<file path="config.mk">
export PLATFORM = asap7
export DESIGN_NAME = lsu_stage
export DESIGN_NICKNAME = d
export VERILOG_FILES = /design/src/rtl/lsu_pkg.sv /design/src/rtl/lsu_align.sv /design/src/rtl/lsu_stage.sv
export SDC_FILE = /design/constraint.sdc
export NUM_CORES = 1
export LEC_CHECK = 0
export BUFFER_PORTS_ARGS = -buffer_cell BUFx2_ASAP7_75t_R
export CORE_MARGIN = 1
export CORE_UTILIZATION = 25
export CORNER = BC
export DETAILED_ROUTE_END_ITERATION = 10
export GPL_TIMING_DRIVEN = 0
export PLACE_DENSITY = 0.41
export SKIP_LAST_GASP = 1
export SYNTH_ARGS = -nofsm -noshare
export SYNTH_HDL_FRONTEND = slang
export SYNTH_SLANG_ARGS = --single-unit
</file>
<file path="constraint.sdc">
# times in ps, capacitances in fF
create_clock -name clk -period 550 [get_ports clk]
set_input_delay 27.5 -clock clk [delete_from_list [all_inputs] [get_ports clk]]
set_output_delay 27.5 -clock clk [all_outputs]
set_load 0.5 [all_outputs]
</file>
<file path="src/rtl/lsu_pkg.sv">
// Shared encodings and helpers for the SCCPU load/store unit.
// Lives next to the ALU op defines; bit 3 of an op code marks a store.
package lsu_pkg;

    localparam logic [3:0] LSU_LB  = 4'd0;
    localparam logic [3:0] LSU_LBU = 4'd1;
    localparam logic [3:0] LSU_LH  = 4'd2;
    localparam logic [3:0] LSU_LHU = 4'd3;
    localparam logic [3:0] LSU_LW  = 4'd4;
    localparam logic [3:0] LSU_SB  = 4'd8;
    localparam logic [3:0] LSU_SH  = 4'd9;
    localparam logic [3:0] LSU_SW  = 4'd10;

    typedef enum logic [1:0] {IDLE, REQ, DONE} lsu_state_t;
    typedef enum logic [1:0] {SZ_B, SZ_H, SZ_W} lsu_size_t;

    function automatic logic is_store(input logic [3:0] op);
        return op[3];
    endfunction

    function automatic lsu_size_t size(input logic [3:0] op);
        case (op)
            LSU_LH, LSU_LHU, LSU_SH: return SZ_H;
            LSU_LW, LSU_SW:          return SZ_W;
            default:                 return SZ_B;
        endcase
    endfunction

    function automatic logic is_legal(input logic [3:0] op);
        case (op)
            LSU_LB, LSU_LBU, LSU_LH, LSU_LHU, LSU_LW,
            LSU_SB, LSU_SH, LSU_SW: return 1'b1;
            default:                return 1'b0;
        endcase
    endfunction

endpackage

</file>
<file path="src/rtl/lsu_align.sv">
// Lane steering for the LSU: byte enables, replicated store data,
// load extraction with sign/zero extension, and misalignment detection.
module lsu_align
    import lsu_pkg::*;
(
    input  logic [3:0]  op,
    input  logic [1:0]  lane,
    input  logic [31:0] wdata,
    input  logic [31:0] mem_rdata,
    output logic [3:0]  be,
    output logic [31:0] st_data,
    output logic [31:0] ld_data,
    output logic        mis
);

    logic [7:0]  ld_byte;
    logic [15:0] ld_half;

    assign ld_byte = mem_rdata[{lane, 3'b000} +: 8];
    assign ld_half = lane[1] ? mem_rdata[31:16] : mem_rdata[15:0];

    always_comb begin
        be      = 4'b1111;
        st_data = wdata;
        ld_data = mem_rdata;
        mis     = 1'b0;
        case (size(op))
            SZ_B: begin
                if (is_store(op))
                    be = 4'b0001 << lane;
                st_data = {4{wdata[7:0]}};
                ld_data = (op == LSU_LB) ? {{24{ld_byte[7]}}, ld_byte}
                                         : {24'd0, ld_byte};
            end
            SZ_H: begin
                if (is_store(op))
                    be = lane[1] ? 4'b1100 : 4'b0011;
                st_data = {2{wdata[15:0]}};
                ld_data = (op == LSU_LH) ? {{16{ld_half[15]}}, ld_half}
                                         : {16'd0, ld_half};
                mis     = lane[0];
            end
            default: mis = (lane != 2'b00);
        endcase
    end

endmodule

</file>
<file path="src/rtl/lsu_stage.sv">
// Load/store stage behind the ALU: runs one req/ack bus transaction per
// memory instruction, stalling the front end until it completes or times out.
module lsu_stage
    import lsu_pkg::*;
#(
    parameter int TIMEOUT = 16,
    parameter int ADDR_W  = 32
) (
    input  logic              clk,
    input  logic              rst,
    input  logic              op_valid,
    input  logic [3:0]        op_type,
    input  logic [ADDR_W-1:0] addr,
    input  logic [31:0]       wdata,
    output logic              stall,
    output logic [31:0]       rdata,
    output logic              done,
    output logic              misalign,
    output logic              bus_err,
    output logic              mem_req,
    output logic              mem_we,
    output logic [3:0]        mem_be,
    output logic [ADDR_W-1:0] mem_addr,
    output logic [31:0]       mem_wdata,
    input  logic [31:0]       mem_rdata,
    input  logic              mem_ack
);

    lsu_state_t        state, state_nx;
    logic [7:0]        cnt;
    logic [3:0]        op_q;
    logic [ADDR_W-1:0] addr_q;
    logic [31:0]       wdata_q;

    logic [3:0]  sel_op;
    logic [1:0]  sel_lane;
    logic [31:0] sel_wdata;
    logic [3:0]  be;
    logic [31:0] st_data, ld_data;
    logic        mis, legal, issue, issue_bad, tmo;

    // Live inputs are only inspected in IDLE; during REQ the latched op drives the bus.
    assign sel_op    = (state == IDLE) ? op_type    : op_q;
    assign sel_lane  = (state == IDLE) ? addr[1:0]  : addr_q[1:0];
    assign sel_wdata = (state == IDLE) ? wdata      : wdata_q;

    lsu_align u_align (
        .op        (sel_op),
        .lane      (sel_lane),
        .wdata     (sel_wdata),
        .mem_rdata (mem_rdata),
        .be        (be),
        .st_data   (st_data),
        .ld_data   (ld_data),
        .mis       (mis)
    );

    assign legal     = op_valid && is_legal(op_type);
    assign issue     = (state == IDLE) && legal && !mis;
    assign issue_bad = (state == IDLE) && legal && mis;
    assign tmo       = (state == REQ) && !mem_ack && (cnt == 8'(TIMEOUT - 1));

    always_comb begin
        state_nx  = state;
        stall     = 1'b0;
        done      = 1'b0;
        mem_req   = 1'b0;
        mem_we    = 1'b0;
        mem_be    = '0;
        mem_addr  = '0;
        mem_wdata = '0;
        case (state)
            IDLE: begin
                stall = issue;
                if (issue)
                    state_nx = REQ;
            end
            REQ: begin
                stall     = 1'b1;
                mem_req   = 1'b1;
                mem_we    = is_store(op_q);
                mem_be    = be;
                mem_addr  = {addr_q[ADDR_W-1:2], 2'b00};
                mem_wdata = st_data;
                if (mem_ack)
                    state_nx = DONE;
                else if (tmo)
                    state_nx = IDLE;
            end
            DONE: begin
                // op_valid here still belongs to the finishing instruction.
                done     = 1'b1;
                state_nx = IDLE;
            end
            default: state_nx = IDLE;
        endcase
    end

    always_ff @(posedge clk) begin
        if (rst) begin
            state    <= IDLE;
            cnt      <= '0;
            op_q     <= '0;
            addr_q   <= '0;
            wdata_q  <= '0;
            rdata    <= '0;
            misalign <= 1'b0;
            bus_err  <= 1'b0;
        end else begin
            state    <= state_nx;
            misalign <= issue_bad;
            bus_err  <= tmo;
            if (issue) begin
                op_q    <= op_type;
                addr_q  <= addr;
                wdata_q <= wdata;
                cnt     <= '0;
            end
            if (state == REQ) begin
                cnt <= (mem_ack || tmo) ? 8'd0 : cnt + 8'd1;
                if (mem_ack && !is_store(op_q))
                    rdata <= ld_data;
            end
        end
    end

endmodule

</file>
==> metrics.md, run 1 <==
| Metric | Value |
|---|---|
| Share of power burned in registers | `0.424` |
| Most common library cell in the layout ignoring fill and taps | `BUFx2` |
| Root Driver | `BUFx4` |
| First-pass GRT wire length | `5168 um` |
| Routability Congestion | `0.5689` |
| Internal power | `0.0005802 W` |
| Setup TNS | `0 ps` |
| Sequential element share of the synthesized area | `0.3187` |
| Syn Inst Count | `879` |
| # H-tree levels | `3` |
| CTS Buf Count | `9` |
| Ant diodes | `0` |
| Status | `completed` |
| Io pins | `210` |
| Layout cell share with drive strength beyond 1 | `0.5145` |
| Largest net degree at the start of global routing | `18` |
| Switching part of the total power | `0.3293` |
| Post-synth ARST share | `0` |
| Max-slew headroom | `0.7896` |
| Area Growth Syn to Fin | `21.04%` |
| Min Tclk post-route | `361.4 ps` |
| Crit path arrival time | `334 ps` |
| Crit Path Max Fanout | `10` |
| Commonest non-fill, non-tap cells in the layout | `BUFx2 (283), INVx1 (116), OA211x2 (116)` |
| DP HPWL | `2775 um` |
| Post-cts sizing count | `0` |
| DIE AREA | `494.9 um2` |
| Sink Count | `112` |
| Setup crit start kind | `register` |
| Unique cell type count in the Yosys netlist | `34` |
| Final setup fails | `0` |
| Violation count after the first detailed-route iteration | `159` |
| Max VDD drop | `0.001315 V` |
| CTS clock-pin slew for the worst setup and hold paths | `25 ps` |
| Tcrit/Tclk final | `0.6572` |
| Max Slew Vio Count | `0` |
| Gr usage total | `0.08523` |
| Crit. End Element | `primary output` |
| Die height | `22.25 um` |
| WS Path Type | `register to primary output` |
| Worst-Margin Slew | `67.32 ps` |
| DRT Wirelength | `3584 um` |
| Final hold violations | `0` |
| Synth Cell Area | `102.5 um2` |
| Vias | `9103` |
| Post-route setup slack | `188.6 ps` |
| Total congestion overflow | `0` |
| NetSw | `0.0002849 W` |
| Cell area after layout | `124.0 um2` |
| Drt pass-1 iters | `4` |
| Placeable Area | `403.5 um2` |
| TritonCTS clock tree | `done` |
| Hold_buf cts | `3` |
| Pleak | `84.51 nW` |
| Primary FF master, synth | `DFFHQNx1` |
| Syn avg cell area | `0.1166 um2` |
| Most used cell, CP | `BUFx2` |
| Hold crit path type | `input port to register` |
| Crit path largest cell delay | `56 ps` |
| Critical path's slowest cell | `DFFHQNx1` |
| Post-DP Area | `121.9 um2` |
| Vias in the first global route | `8654` |
| CP cell instances | `NAND2x2, BUFx6f, OR3x2, AOI221x1, BUFx2, OAI21x1, BUFx2, AND3x1, OA21x2, BUFx2` |
| Post-CTS setup buffers | `0` |
| Nets | `1204` |
| Layout Skew | `5.177 ps` |
| Pwr Density | `6975 nW/um2` |
| Post-Place Worst Slack | `251.5 ps` |
| Max Clock Freq | `2.767 GHz` |
| ANT nets after route | `0` |
| Critical path required time | `523 ps` |
| Comb pwr share | `0.363` |
| Max Cap Viol | `0` |
| IO buf count | `206` |
| Vias/cell | `7.271` |
| #FFs+latches synth | `112` |
| WL/cell | `2.863 um` |
| Initial Util | `0.2540` |
| Clock power share | `0.213` |
| Die width | `22.25 um` |
| Num rows | `74` |
| Yosys warnings | `1` |
| Drc violations | `0` |
| Clk buf depth | `2` |
| Unrepaired setup endpoints after global routing | `no` |
| Worst skew pair latency | `55 ps` |
## state kept, by name, indices dropped and copies added (netlist names)
name,flops
addr_q,32
rdata,32
wdata_q,32
cnt,8
op_q,4
state,2
bus_err,1
misalign,1
## layer usage
metal / up-vias / track usage / part of all wire / routed length [um]
M1: 3559 / - / - / -
M7: - / 0 / 0 / 0
M3: 453 / 0.1611 / 0.45 / 1619
M6: 0 / 0 / 0 / 0
M4: 122 / 0.03160 / 0.076 / 271
M5: 0 / 0.02702 / 0.037 / 133
M2: 4969 / 0.1972 / 0.44 / 1560
## stage by stage
step | utilization | hold WS [ps] | instances | total power (W)
2_1_floorplan | - | 26.96 | 880 | 0.0006148
6_report | 0.3074 | 6.742 | 1252 | 0.0008652
3_3_place_gp | 0.3020 | 42.44 | 1234 | 0.0006953
4_1_cts | 0.3074 | 2.611 | 1252 | 0.0008729
5_1_grt | 0.3074 | 2.121 | 1252 | 0.0008964
3_5_place_dp | 0.3020 | 42.43 | 1234 | 0.0006945
## area by class of cell
class	instances	area, um2
Buffer	90	7.552
Clock buffer	12	1.502
Clock inverter	3	0.4666
Fill cell	2123	279.5
Inverter	116	5.074
Multi-Input combinational cell	560	57.15
Sequential cell	112	32.66
Tap cell	148	4.316
Tie cell	2	0.08748
Timing Repair Buffer	209	15.24
## power groups by stage
stage                     clock network (W)  registers (W)  logic (W)
final                              0.000184       0.000367   0.000314
after global routing               0.000198       0.000369   0.000330
after CTS                          0.000189       0.000367   0.000316
after detailed placement                  0       0.000380   0.000315
after global placement                    0       0.000380   0.000316
after floorplan                           0       0.000377   0.000237
## critical path: cells and delay by family (launching register included)
| kind | cells | cell delay [ps] |
|---|---|---|
| simple gates | 3 | 61 |
| compound gates | 3 | 65 |
| buf+inv | 4 | 92 |
| flops | 1 | 56 |
## cells in the mapped netlist, types with 9 or more instances
master | count | area, um2
AO32x1 | 9 | 1.050
OR4x1 | 70 | 7.144
AND3x1 | 71 | 6.211
BUFx2 | 74 | 5.395
BUFx6f | 12 | 1.750
NAND2x1 | 44 | 3.849
OA21x2 | 69 | 7.042
AOI21x1 | 12 | 1.400
OA211x2 | 116 | 13.53
OR2x2 | 32 | 2.799
AND2x2 | 28 | 2.449
AO21x1 | 38 | 3.324
INVx1 | 116 | 5.074
OR3x1 | 19 | 1.662
DFFHQNx1 | 112 | 32.66
## cell families (layout without fill, tap and decap cells)
logic type,Yosys count,in the layout,synth area share
simple gates,291,291,0.2662
compound gates,269,269,0.2915
buf+inv,206,430,0.1232
flops,112,112,0.3187
other cells,1,2,0.0004268
## path summary, 6_finish.rpt
check                 from  cells after the start  slack [ps]       endpoint
min reg2reg    wdata_q[17]                      2          52    wdata_q[17]
min          mem_rdata[28]                      3           7      rdata[28]
max reg2reg       state[0]                      9         274      rdata[22]
max               state[0]                     10         189  mem_wdata[13]
Power figures use the tool's default switching activity.
==> inputs of run 2 (changes only) <==
--- a/config.mk
+++ b/config.mk
@@ -11,7 +11,7 @@
 export CORNER = BC
 export DETAILED_ROUTE_END_ITERATION = 10
 export GPL_TIMING_DRIVEN = 0
-export PLACE_DENSITY = 0.41
+export PLACE_DENSITY = 0.43
 export SKIP_LAST_GASP = 1
 export SYNTH_ARGS = -nofsm -noshare
 export SYNTH_HDL_FRONTEND = slang
==> constraint.sdc (replaced) <==
# times in ps, capacitances in fF
create_clock -name clk -period 315 [get_ports clk]
set_input_delay 15.75 -clock clk [delete_from_list [all_inputs] [get_ports clk]]
set_output_delay 15.75 -clock clk [all_outputs]
set_load 0.5 [all_outputs]
==> run 2 against run 1 <==
Hold slack got worse by 2.5 ps. Sequential share of layout area decreased by 1.8 points. Global-route usage increased by 0.057 points. Critical path type unchanged. Critical endpoint is now mem_wdata[24]. Largest cell class unchanged.
==> metrics.md, run 2 (synthesis gave the netlist of run 1 again) <==
| Metric | Value |
|---|---|
| Placed Cells | `1234` |
| Total congestion overflow | `0` |
| Critical path's slowest cell | `DFFHQNx1` |
| Hold crit path type | `input port to register` |
| Vias in the first global route | `9117` |
| DIE AREA | `494.9 um2` |
| Final hold violations | `0` |
| Violation count after the first detailed-route iteration | `128` |
| Worst-Margin Slew | `69.71 ps` |
| # H-tree levels | `3` |
| Fillers | `2148` |
| Die height | `22.25 um` |
| Routability Congestion | `0.5719` |
| Area Growth Syn to Fin | `30.12%` |
| Tcrit/Tclk final | `0.9878` |
| Most used cell, CP | `BUFx6f` |
| Crit path largest cell delay | `42 ps` |
| Nets | `1311` |
| Grt peak-use layer | `M2` |
| Most common library cell in the layout ignoring fill and taps | `BUFx2` |
| DP HPWL | `2737 um` |
| CTS clock-pin slew for the worst setup and hold paths | `26 ps` |
| Max Cap Viol | `0` |
| Cell area after layout | `133.3 um2` |
| Die width | `22.25 um` |
| Critical path required time | `299 ps` |
| Final std cells w/o fill | `1360` |
| Setup crit start kind | `register` |
| Max VDD drop | `0.003018 V` |
| CTS Buf Count | `9` |
| Largest net degree at the start of global routing | `18` |
| Crit. End Element | `primary output` |
| Status | `completed` |
| Pwr Density | `12020 nW/um2` |
| Pleak | `92.15 nW` |
| TritonCTS clock tree | `done` |
| Drt pass-1 iters | `4` |
| Gr usage total | `0.08580` |
| M4 usage | `0.02742` |
| Vias | `9617` |
| Global-route M3 utilization | `0.1664` |
| Crit Path Max Fanout | `7` |
| Initial Util | `0.2540` |
| Reg-to-reg setup timing slack | `44 ps` |
| Crit-path leading delay family | `buffers and inverters` |
| Clk buf depth | `2` |
| Commonest non-fill, non-tap cells in the layout | `BUFx2 (352), INVx1 (116), OA211x2 (116)` |
| Root Driver | `BUFx4` |
| Vias/cell | `7.071` |
| Drc violations | `0` |
| CP Buf/Inv Count | `5` |
| Post-DP Area | `121.9 um2` |
| Num rows | `74` |
| ANT nets after route | `0` |
| Unrepaired setup endpoints after global routing | `yes` |
| Crit path arrival time | `295 ps` |
| Largest registers | `addr_q (32), rdata (32), wdata_q (32)` |
| Io pins | `210` |
| M2 Resource Use GR | `0.2008` |
| Layout Skew | `5.052 ps` |
| CP cell instances | `BUFx6f, NAND2x2, BUFx6f, OR3x2, AOI221x1, BUFx3, OA21x2, BUFx6f, AO32x1, OA21x2, BUFx3` |
| Ant diodes | `0` |
| Max Clock Freq | `3.214 GHz` |
| Min Tclk post-route | `311.2 ps` |
| Sink Count | `112` |
| First-pass GRT wire length | `5273 um` |
| Max Slew Vio Count | `0` |
| Layout cell share with drive strength beyond 1 | `0.5602` |
| WS Path Type | `register to primary output` |
| Placeable Area | `403.5 um2` |
| Design Power | `0.001603 W` |
| DRT Wirelength | `3600 um` |
| Max-slew headroom | `0.7822` |
| IO buf count | `206` |
| WL/cell | `2.647 um` |
| Worst skew pair latency | `55 ps` |
| Final setup fails | `0` |
## run 2: worst paths after layout
kind	startpoint	endpoint	cells past startpoint
setup / recovery	state[1]	mem_wdata[24]	11
hold / removal	op_type[0]	op_q[0]	3
setup reg to reg	state[1]	wdata_q[3]	12
hold reg to reg	addr_q[2]	addr_q[2]	2
## run 2: cell type report
cell class,instances,area [um2],area share
buffer,88,7.669,0.05751
clock buffer,14,2.012,0.01509
clock inverter,2,0.1750,0.001312
inverter,116,5.074,0.03805
multi-input combinational,560,57.65,0.4323
sequential,112,32.67,0.2450
tap,148,4.316,0.03236
tie,2,0.08748,0.0006560
timing repair buffer,318,23.69,0.1777
## run 2: per-layer routing
metal / up-vias / routed length [um]
M7: - / 0
M6: 0 / 0
M5: 0 / 115
M4: 110 / 251
M3: 497 / 1668
M2: 5236 / 1565
M1: 3774 / -
## run 2: metrics by stage
stage | TNS [ps] | worst slack (ps) | util | hold WS, ps
finish | 0 | 3.836 | 0.3305 | 4.270
global route | -159.2 | -8.065 | 0.3305 | 1.050
CTS | 0 | 0.004968 | 0.3275 | 0.8182
detailed placement | 0 | 31.24 | 0.3020 | 30.77
global placement | 0 | 30.94 | 0.3020 | 30.95
floorplan | 0 | 68.09 | - | 15.21
## run 2: power breakdown
| group | leakage (nW) | switching [W] | internal (W) |
|---|---|---|---|
| clock | 1.86 | 0.000197 | 0.000170 |
| sequential | 18.3 | 0.0000270 | 0.000614 |
| combinational | 72.0 | 0.000286 | 0.000309 |
| total | 92.1 | 0.000510 | 0.00109 |
## run 2: worst register-to-register path, delay by kind of cell, from the launching register on
kind	cells	stage delay (ps)
buffers and inverters	6	102
AND/OR/NAND/NOR	4	79
AO/OA/AOI/OAI	2	48
flip-flops	1	42
## run 2: what timing repair did
| item | 4_1_cts | 5_1_grt |
|---|---|---|
| hold buffers | 95 | 1 |
| hold endpoints to repair | 93 | 1 |
| pin swaps | 5 | 21 |
| setup endpoints to repair | 29 | 29 |
| gates resized for setup | 21 | 26 |
| cloned | 1 | 2 |
| setup buffers | 9 | 4 |
